--- config.mk ---
export PLATFORM = asap7
export DESIGN_NAME = seq_serializer
export DESIGN_NICKNAME = d
export VERILOG_FILES = /design/src/rtl/seq_pkg.sv /design/src/rtl/seq_serializer.sv
export SDC_FILE = /design/constraint.sdc
export NUM_CORES = 1
export LEC_CHECK = 0
export BUFFER_PORTS_ARGS = -buffer_cell BUFx2_ASAP7_75t_R
export CAP_MARGIN = 20
export CORE_ASPECT_RATIO = 1.1
export CORE_UTILIZATION = 50
export CORNER = BC
export DETAILED_ROUTE_END_ITERATION = 8
export PLACE_DENSITY = 0.75
export SLEW_MARGIN = 25
export SYNTH_ARGS = -nofsm -noshare
export SYNTH_HDL_FRONTEND = slang
export SYNTH_SLANG_ARGS = --single-unit
--- constraint.sdc ---
# times in ps, capacitances in fF
create_clock -name clk -period 330 [get_ports clk]
set_input_delay 66 -clock clk [delete_from_list [all_inputs] [get_ports clk]]
set_output_delay 66 -clock clk [all_outputs]
set_load 2 [all_outputs]
--- src/rtl/seq_pkg.sv ---
// Shared definitions for the sequence detector slice.
// State encoding and default word width.
package seq_pkg;

  localparam int SEQ_WORD_W = 8;

  localparam logic [1:0] ST_IDLE   = 2'd0;
  localparam logic [1:0] ST_SHIFT  = 2'd1;
  localparam logic [1:0] ST_PARITY = 2'd2;

endpackage

--- src/rtl/seq_serializer.sv ---
// Parallel-to-serial front end for the sequence detector, MSB first.
// Define SEQ_SERIALIZER_PARITY_EN to append an even-parity bit per word.
module seq_serializer
  import seq_pkg::*;
#(
  parameter int   WIDTH    = SEQ_WORD_W,
  parameter logic IDLE_BIT = 1'b0
) (
  input  logic             clk,
  input  logic             rst,
  input  logic [WIDTH-1:0] din,
  input  logic             din_valid,
  output logic             din_ready,
  output logic             ser_out,
  output logic             ser_valid,
  output logic             frame_start,
  output logic             frame_end,
  output logic             busy
);

  localparam int CW = $clog2(WIDTH);

  logic [1:0]       state, state_n;
  logic [WIDTH-1:0] sreg, sreg_n;
  logic [CW-1:0]    cnt, cnt_n;
  logic             so_n, sv_n, fs_n, fe_n;
  logic             take;
`ifdef SEQ_SERIALIZER_PARITY_EN
  logic             par, par_n;
`endif

  assign busy = (state != ST_IDLE);
  assign take = din_valid && din_ready;

  // Accept a new word when idle or when the current frame ends this cycle
  always_comb begin
    din_ready = 1'b0;
    if (rst) begin
      unique case (1'b1)
        state == ST_IDLE: din_ready = 1'b1;
`ifdef SEQ_SERIALIZER_PARITY_EN
        state == ST_PARITY: din_ready = 1'b1;
`else
        state == ST_SHIFT: din_ready = (cnt == '0);
`endif
        default: din_ready = 1'b0;
      endcase
    end
  end

  // Next state, shifter and registered serial outputs
  always_comb begin
    state_n = state;
    sreg_n  = sreg;
    cnt_n   = cnt;
    so_n    = IDLE_BIT;
    sv_n    = 1'b0;
    fs_n    = 1'b0;
    fe_n    = 1'b0;
`ifdef SEQ_SERIALIZER_PARITY_EN
    par_n   = par;
`endif
    if (take) begin
      state_n = ST_SHIFT;
      sreg_n  = din << 1;
      cnt_n   = CW'(WIDTH - 1);
      so_n    = din[WIDTH-1];
      sv_n    = 1'b1;
      fs_n    = 1'b1;
`ifdef SEQ_SERIALIZER_PARITY_EN
      par_n   = ^din;
`endif
    end else begin
      unique case (1'b1)
        state == ST_SHIFT && cnt != '0: begin
          sreg_n = sreg << 1;
          cnt_n  = cnt - CW'(1);
          so_n   = sreg[WIDTH-1];
          sv_n   = 1'b1;
`ifndef SEQ_SERIALIZER_PARITY_EN
          fe_n   = (cnt == CW'(1));
`endif
        end
        state == ST_SHIFT && cnt == '0: begin
`ifdef SEQ_SERIALIZER_PARITY_EN
          state_n = ST_PARITY;
          so_n    = par;
          sv_n    = 1'b1;
          fe_n    = 1'b1;
`else
          state_n = ST_IDLE;
`endif
        end
        default: state_n = ST_IDLE;
      endcase
    end
  end

  // State and output registers, cleared immediately on reset
  always_ff @(posedge clk or negedge rst) begin
    if (!rst) begin
      state       <= ST_IDLE;
      sreg        <= '0;
      cnt         <= '0;
      ser_out     <= IDLE_BIT;
      ser_valid   <= 1'b0;
      frame_start <= 1'b0;
      frame_end   <= 1'b0;
`ifdef SEQ_SERIALIZER_PARITY_EN
      par         <= 1'b0;
`endif
    end else begin
      state       <= state_n;
      sreg        <= sreg_n;
      cnt         <= cnt_n;
      ser_out     <= so_n;
      ser_valid   <= sv_n;
      frame_start <= fs_n;
      frame_end   <= fe_n;
`ifdef SEQ_SERIALIZER_PARITY_EN
      par         <= par_n;
`endif
    end
  end

endmodule
## After elaboration in Yosys (flattened, before gate mapping)

Index checks and enable logic that the tools add are counted.

| word-level totals | value |
|---|---|
| output and inout port bits | 6 |
| register bits | 17 |
| input bits | 11 |
| word-level logic and storage cells | 33 |

| operators by class | value |
|---|---|
| add/subtract/negate cells | 1 |
| equal/unequal tests | 3 |
| reductions and logical operators | 7 |
| multiplexer cells | 15 |

Operators by type and width:

| cell | count |
|---|---|
| $mux 8 | 2 |
| $mux 1 | 8 |
| $mux 3 | 2 |
| $mux 2 | 2 |
| $reduce_bool 2->1 | 2 |
| $eq 3x1->1 const B | 1 |
| $logic_not 3->1 | 1 |
| $reduce_bool 3->1 | 1 |
| $sub 3x1->3 const B | 1 |
| $eq 2x1->1 const B | 1 |
| $logic_and 1x1->1 | 2 |
| $logic_not 2->1 | 1 |
| $ne 2x2->1 const B | 1 |
| $pmux 1 s2 | 1 |

## Logic depth before layout (Yosys ltp)

Gate-level depths: netlist of the first run.

| logic depth | value |
|---|---|
| word-level depth | 5 |
| depth in mapped cells | 5 |
| mapped depth without buffers | 3 |

## Worst setup path before layout of the first run

OpenSTA, ideal clock, no wires.

| timing path | value |
|---|---|
| path type | register to output |
| start point | reg state[0] |
| end point | out din_ready |
| required time | 264.0 ps |
| path buffers | 0 |
| path slack | 164.6 ps |
| cell stages (with the launch flop) | 3 |
| arrival | 99.4 ps |
| cells stage by stage | DFFASRHQNx1 AO31x2 AND2x2 |

| on the way | value |
|---|---|
| cells in the longest elaborated chain, start to end | 3 |
| elaborated cells on any way between the ends | 4 |
| those cells by class | 1 x eq/ne; 2 x mux; 1 x reduce/logical |

Ends and longest elaborated chain:

| what | RTL line | RTL |
|---|---|---|
| from (decl) | seq_serializer.sv:23 | `logic [1:0] state, state_n;` |
| from (signal assigned) | seq_serializer.sv:113 | `state <= state_n;` |
| $eq 2x1->1 / $logic_not 2->1 (equally long branches) | n/a |  |
| $pmux 1 s2 * | seq_serializer.sv:39 | `unique case (1'b1)` |
| $mux 1 * | seq_serializer.sv:38 | `if (rst) begin` |
| to (decl) | seq_serializer.sv:13 | `output logic din_ready,` |

Mark *: on every way between the ends. The rest lies on a longest branch, timed or not.

## Worst setup path after layout of the first run

| timing path | value |
|---|---|
| start point | reg cnt[1] |
| end point | out din_ready |

| on the way | value |
|---|---|
| cells in the longest elaborated chain, start to end | 3 |

Ends and longest elaborated chain:

| what | RTL line | RTL |
|---|---|---|
| from (decl) | seq_serializer.sv:25 | `logic [CW-1:0] cnt, cnt_n;` |
| from (signal assigned) | seq_serializer.sv:115 | `cnt <= cnt_n;` |
| $logic_not 3->1 | n/a |  |
| $pmux 1 s2 | seq_serializer.sv:39 |  |
| $mux 1 | seq_serializer.sv:38 |  |

Every way passes these cells.

==> results of run 1 <==
## layout by cell type (no fill, tap or decap), drive strengths merged
cell	n
DFFASRHQN	15
AO32	1
AO31	1
AO221	4
OR3	3
AND2	5
OAI22	1
AO21	2
TIEHI	15
NAND2	1
AND4	1
AOI21	1
AND3	13
NOR2	5
INV	15
BUF	20
## flip-flops by register name, summed over array words and instances (netlist names)
name,flops
frame_start,1
frame_end,1
ser_valid,1
cnt,3
sreg,7
ser_out,1
state,1
## final cells by class
class,count,area [um^2]
repair buffers,16,1.17
well taps,34,0.991
multi-input cells,38,3.92
clock buffers,4,0.292
fillers,114,6.71
flip-flops and latches,15,5.69
tie cells,15,0.656
inverters,15,0.656
## final timing paths
| path | startpoint | end | slack [ps] | depth (start not counted) |
|---|---|---|---|---|
| worst max-delay path | cnt[1]$_DFFE_PN0P_ | din_ready | 95 | 3 |
| worst min-delay path | rst | cnt[2]$_DFFE_PN0P_ | 38 | 1 |
| worst max register to register | cnt[1]$_DFFE_PN0P_ | sreg[2]$_DFFE_PN0P_ | 167 | 3 |
| worst min register to register | sreg[7]$_DFFE_PN0P_ | ser_out$_DFF_PN0_ | 47 | 2 |
| max in group asynchronous | rst | sreg[7]$_DFFE_PN0P_ | 278 | 1 |
| min in group clk | sreg[7]$_DFFE_PN0P_ | ser_out$_DFF_PN0_ | 47 | 2 |
## layer usage
metal,up-vias,GRT usage [%],wire (um)
M1,283,-,-
M2,403,10.4,62
M3,41,10.2,83
M4,17,2.08,13
M5,0,4.41,15
M6,0,0,0
M7,-,0,0
## per-stage QoR
stage	hold WS, ps	total power, uW	setup slack (ps)
2_1_floorplan	44.8	257	165
3_3_place_gp	47.2	261	124
3_5_place_dp	47.4	263	123
4_1_cts	39.0	300	96.4
5_1_grt	37.0	310	89.4
6_report	38.1	299	95.0
## power breakdown
part / switching [uW] / total [uW] / internal (uW)
Sequential: 26.9 / 129 / 102
Clock: 21.3 / 37.5 / 16.2
Combinational: 68.0 / 132 / 64.1
## critical path, delay by kind of cell, from the launching register on
family | cells | cell delay (ps)
flops | 1 | 62
compound gates | 1 | 36
simple gates | 1 | 22
buf+inv | 1 | 15
## cell families (layout without fill, tap and decap cells)
logic type	Yosys count	after routing	synth area share, %
flops	15	15	52.9
simple gates	28	28	23.2
other cells	1	15	0.407
buf+inv	18	35	10.2
compound gates	10	10	13.3
==> run metrics, run 1 <==
Tcrit/Tclk final=71.2%; CP Class=flip-flop to output port; P_leak=0.00564 uW; Post-synth top cells=DFFASRHQNx1, INVx1, AND3x1, AND2x2, NOR2x1; share of cells above drive strength 1=31.1%; CORE AREA=20.1 um^2; row count=17; WP data required=264 ps; Max Cap Viol=0; gr usage total=5.46%; VDD IR max=4.92 mV; Slowest cell on crit path=DFFASRHQNx1; DRC Markers=0; top cells by area, synth=DFFASRHQNx1, AND3x1, INVx1; Final Hold Viols=0; Critical Path Fanout Max=14; status=completed; CTS Buf Count=3; design area=approximately 13 um^2; Fin Setup TNS=0 ps; CTS tree=built; drt first pass iters=2; fin crit period=around 230 ps; 1st-iter DRT viols=6; vias in the first global route=728; largest area contributor in the netlist=DFFASRHQNx1; total number of vias=744; Ports=17; worst path cell trace=AO31x2 > AND2x2 > BUFx2; synth warn=1; Synth Flop Type=DFFASRHQNx1; Placement Cell Area=about 13 um^2; # nets final=115; upper clock frequency limit=about 4.3 GHz; drt wl/cell=around 1.3 um; cts-stage hold buffer count=0; Clock Tree Root=BUFx2; die footprint=44.1 um^2; GR Overflow Total=0; # setup viols final=0; share of the synthesized area in the top cell type=52.9%; first-pass GRT wire length=300 um; FFs w/ async S/R, synth=between 90% and 100%; maximum level of the CTS H-tree=1; final clock skew=1.89 ps; die height=6.86 um; Chip Width=between 6 and 7 um; Cell Area, Synth=10.7 um^2; clk slew on worst S/H paths=19 ps; port buffer count=16; Layout Utilization=between 60 and 70%; Mean Syn Cell Area=0.149 um^2; hpwl dp=128 um; largest net degree at the start of global routing=20; Relative slew margins=roughly four fifths; post-route ant nets=0; initial core utilization=53.5%; worst hold path type=input pin to async pin; Synth-to-Final Area Change=24.4%; FF+latch count, synth=15; Slew @ Worst Pin=around 60 ps; Yosys cell types=17; Cells after DPL=133; Slew Viols, Final=0; Clock Latency Late Sink=32 ps; delay of the slowest critical-path stage=62 ps; worst path arrival time=169 ps; pwr dens=22400 nW/um^2; post-DR vias/cell=~5.4; sequential-to-total area share from yosys stat=52.9%; CP startpoint kind=flip-flop; cells after synthesis=72; Post-CTS Setup Repair Bufs=0; fin cells=137; RePlAce Congestion=between 0.4 and 0.5; Resized Gates After CTS=0; CTS max path bufs=2; RSZ-0062 raised after global routing=no; diodes inserted=0; total clock sinks=15; CP Capture Type=output port; final WL=175 um
No activity file was read; power rests on OpenSTA's default activity.
==> run 2, diff against run 1 <==
Clock period 330 ps to 240 ps, I/O delays scaled along.
==> run 2 against run 1 <==
Final cell count stayed put. Worst setup slack worse by 69 ps. Sequential power grew 37%. Global-route usage fell by 0.44 points. Via count is 2.8% lower. Combinational power is 38% higher. Critical path type unchanged. Wire length decreased by 3.4%. Highest routed layer unchanged. Clock-buffer cell count stayed put.
==> run metrics, run 2 (synthesized netlist as in run 1, its figures left out) <==
Post-CTS Setup Repair Bufs=0; Critical Path Fanout Max=14; Biggest register=sreg; Slowest cell on crit path=DFFASRHQNx1; Relative slew margins=between 80 and 90%; VDD IR max=7.66 mV; Final Hold Viols=0; upper clock frequency limit=4.67 GHz; register area=5.69 um^2; leading cell type in the layout, fill and taps excluded=BUFx2; clk slew on worst S/H paths=19 ps; CTS Buf Count=3; share of cells above drive strength 1=31.1%; reg2reg setup slack=81 ps; total number of vias=723; largest registers=sreg: 7 flops, cnt: 3 flops; fin crit period=214 ps; drt first pass iters=4; port buffer count=16; worst hold path type=input pin to async pin; Max Cap Viol=0; worst path cell trace=AO31x2 > AND2x2 > BUFx2; R2R cell count=3; drt wl/cell=1.23 um; worst path arrival time=166 ps; largest net degree at the start of global routing=20; Logic pwr share=between 40% and 50%; RePlAce Congestion=slightly below 0.5; post-route ant nets=0; CTS max path bufs=2; area of the multi-input gates=3.92 um^2; delay of the slowest critical-path stage=60 ps; Fin Setup TNS=0 ps; die height=6.86 um; CP startpoint kind=flip-flop; final WL=169 um; GR Overflow Total=0; Ports=17; total clock sinks=15; diodes inserted=0; 1st-iter DRT viols=4; pwr dens=30700 nW/um^2; Clock Latency Late Sink=31 ps; Chip Width=6.42 um; worst reg2reg endpoint=sreg[3]$_DFFE_PN0P_; first-pass GRT wire length=282 um; final clock skew=2.10 ps; CP Capture Type=output port; gr usage total=5.02%; Clock Power Share=12.4%; DRC Markers=0; most frequent cells in the layout=BUFx2, INVx1, DFFASRHQNx1, TIEHIx1, AND3x1; status=completed; post-DR vias/cell=5.28; # nets final=115; Switching Fraction=38.8%; initial core utilization=53.5%; sequential share of power=43.3%; Tcrit/Tclk final=roughly 89%; max FFs per register=7; CP top delay family=flip-flops; cts-stage hold buffer count=0; CTS tree=built; WP data required=about 190 ps; Clock Tree Root=BUFx2; # setup viols final=0; P_int=about 250 uW; vias in the first global route=about 700; maximum level of the CTS H-tree=1; CP Class=flip-flop to output port; P_leak=0.00564 uW; Synth-to-Final Area Change=24.4%; fillers=111; hold slack=20.0 ps; CP Buf/Inv Count=1; RSZ-0062 raised after global routing=no; die footprint=44.1 um^2; Slew @ Worst Pin=58.7 ps; Slew Viols, Final=0; Net Sw Power=159 uW; Resized Gates After CTS=0; row count=17; hpwl dp=138 um; Layout Utilization=approximately two thirds; CORE AREA=about 20 um^2; worst r2r src=cnt[2]$_DFFE_PN0P_
run 2: cell counts in the layout (fill, tap and decap cells not counted):
Identical to the previous run, type by type.
run 2: cell type report:
cell class / instances / area share [%]
multi-input combinational: 38 / 29.3
sequential: 15 / 42.5
tap: 34 / 7.42
inverter: 15 / 4.91
clock buffer: 4 / 2.18
tie: 15 / 4.91
timing repair buffer: 16 / 8.72
run 2: layer usage:
| layer | routed length (um) | vias up | GRT usage, % |
|---|---|---|---|
| M7 | 0 | - | 0 |
| M6 | 0 | 0 | 0 |
| M5 | 12 | 0 | 3.10 |
| M4 | 22 | 15 | 2.46 |
| M3 | 83 | 57 | 9.66 |
| M2 | 52 | 368 | 9.57 |
| M1 | - | 283 | - |
run 2: power groups by stage:
| stage | sequential [uW] | clock (uW) | combinational [uW] |
|---|---|---|---|
| finish | 177 | 50.9 | 182 |
| global route | 180 | 53.8 | 190 |
| CTS | 177 | 51.2 | 183 |
| detailed placement | 180 | 0 | 182 |
| global placement | 179 | 0 | 180 |
| floorplan | 166 | 0 | 187 |
run 2: worst max-delay path by stage:
| stage | depth (start not counted) | slack, ps | end | start |
|---|---|---|---|---|
| finish | 3 | 26 | din_ready | cnt[2]$_DFFE_PN0P_ |
| global route | 3 | 21 | din_ready | state[0]$_DFFE_PN0P_ |
| CTS | 3 | 27 | din_ready | cnt[2]$_DFFE_PN0P_ |
| detailed placement | 4 | 59 | sreg[3]$_DFFE_PN0P_ | rst |
| global placement | 4 | 60 | sreg[6]$_DFFE_PN0P_ | rst |
| floorplan | 2 | 93 | din_ready | state[0]$_DFFE_PN0P_ |
run 2: per-stage QoR:
step / cells / cell area, um^2 / total power, uW / worst slack (ps)
2_1_floorplan: 86 / 11.4 / 353 / 92.6
3_3_place_gp: 133 / 13.1 / 360 / 60.3
3_5_place_dp: 133 / 13.1 / 362 / 59.4
4_1_cts: 137 / 13.4 / 411 / 26.5
5_1_grt: 137 / 13.4 / 424 / 21.5
6_report: 137 / 13.4 / 410 / 26.1
==> run 3, diff against run 2 <==
Clock period 240 ps to 270 ps, I/O delays scaled along.
==> run 3 against run 2 <==
Clock skew up 0.30 ps. Non-clock buffer count unchanged. Critical path type unchanged. Sequential cell count unchanged. Worst setup slack better by 23 ps. Cell area unchanged. Final cell count unchanged. Via count up 1.2%.
==> run metrics, run 3 (synthesized netlist as in run 1, its figures left out) <==
worst r2r src=cnt[2]$_DFFE_PN0P_; VDD IR max=6.77 mV; Max Cap Viol=0; Final Hold Viols=0; first-pass GRT wire length=276 um; CP Buf/Inv Count=1; CTS tree=built; drt first pass iters=4; final WL=169 um; length of routed wiring on M2=around 55 um; Resized Gates After CTS=0; # setup viols final=0; final clock skew=2.40 ps; delay of the slowest critical-path stage=60 ps; top sig layer=M5; WP data required=216 ps; most frequent cells in the layout=BUFx2, INVx1, DFFASRHQNx1, TIEHIx1, AND3x1; drt wl/cell=1.23 um; Relative slew margins=82.4%; cts-stage hold buffer count=0; DRC Markers=0; Slowest cell on crit path=DFFASRHQNx1; CORE AREA=20.1 um^2; CTS max path bufs=2; routed wl M3=82 um; design area=13.4 um^2; CP Class=flip-flop to output port; max FFs per register=7; worst path arrival time=167 ps; reg2reg setup slack=110 ps; Slew Viols, Final=0; total clock sinks=15; Ports=17; CTS Buf Count=3; launch point of the critical path=cnt[2]$_DFFE_PN0P_; largest net degree at the start of global routing=20; Slew @ Worst Pin=56.3 ps; # nets final=between 100 and 150; CP startpoint kind=flip-flop; Chip Width=6.42 um; RePlAce Congestion=between 0.4 and 0.5; leading cell type in the layout, fill and taps excluded=BUFx2; vias in the first global route=681; post-DR vias/cell=~5.3; Pwr Total=365 uW; RSZ-0062 raised after global routing=no; Placement Cell Area=approximately 13 um^2; Biggest register=sreg; maximum level of the CTS H-tree=1; fillers=between 100 and 150; fin crit period=roughly 220 ps; Critical Path Fanout Max=14; hpwl dp=137 um; Clock Latency Late Sink=31 ps; initial core utilization=between 50 and 60%; Post-CTS Setup Repair Bufs=0; die footprint=44.1 um^2; 1st-iter DRT viols=10; R2R cell count=3; row count=17; Tcrit/Tclk final=about four fifths; worst reg2reg endpoint=sreg[3]$_DFFE_PN0P_; upper clock frequency limit=4.53 GHz; P_leak=0.00564 uW; DR WL M4=19 um; status=completed; worst path cell trace=AO31x2 > AND2x2 > BUFx2; diodes inserted=0; Layout Utilization=between 60% and 70%; gr usage total=4.97%; Clock Tree Root=BUFx2; CP top delay family=flip-flops; port buffer count=16; Fin Setup TNS=0 ps; CP Capture Type=output port; area of the multi-input gates=3.92 um^2; clk slew on worst S/H paths=between 15 and 20 ps; GR Overflow Total=0; total number of vias=732; register area=5.69 um^2; share of cells above drive strength 1=approximately 31%; die height=slightly below 7 um; Synth-to-Final Area Change=24.4%; pwr dens=27300 nW/um^2; largest registers=sreg: 7 flops, cnt: 3 flops; post-route ant nets=0; worst hold path type=input pin to async pin
run 3: cell counts in the layout (fill, tap and decap cells not counted):
No cell type changed its count.
run 3: routing by layer:
metal / track usage (%) / up-vias
M7: 0 / -
M5: 3.10 / 0
M4: 2.27 / 15
M1: - / 283
M3: 9.31 / 57
M6: 0 / 0
M2: 9.92 / 377
run 3: final cells by class:
| cell class | instances | share of cell area [%] |
|---|---|---|
| clock buffers | 4 | 2.18 |
| inverters | 15 | 4.91 |
| multi-input cells | 38 | 29.3 |
| flip-flops and latches | 15 | 42.5 |
| well taps | 34 | 7.42 |
| tie cells | 15 | 4.91 |
| repair buffers | 16 | 8.72 |
run 3: report_power, final:
part	switching (uW)	leakage (uW)	internal (uW)
sequential	32.7	0.00167	125
clock	25.3	0.000174	19.7
combinational	83.4	0.00379	78.4
run 3: worst max path at each step:
stage          depth (start not counted)             endpoint
2_1_floorplan                          2            din_ready
3_3_place_gp                           4  sreg[6]$_DFFE_PN0P_
3_5_place_dp                           4  sreg[3]$_DFFE_PN0P_
4_1_cts                                3            din_ready
5_1_grt                                3            din_ready
6_report                               3            din_ready
run 3: worst register-to-register path, stage by stage (launching register included):
cell and delay, ps:
DFFASRHQNx1 60, AO31x2 37, AND2x2 27, AO221x2 24
run 3: per-stage QoR:
step                worst slack (ps)  instances  hold WS [ps]
floorplan                        117         86          37.1
global placement                84.4        133          48.4
detailed placement              83.4        133          48.6
CTS                             50.4        137          27.6
global route                    45.5        137          27.4
finish                          49.3        137          26.9
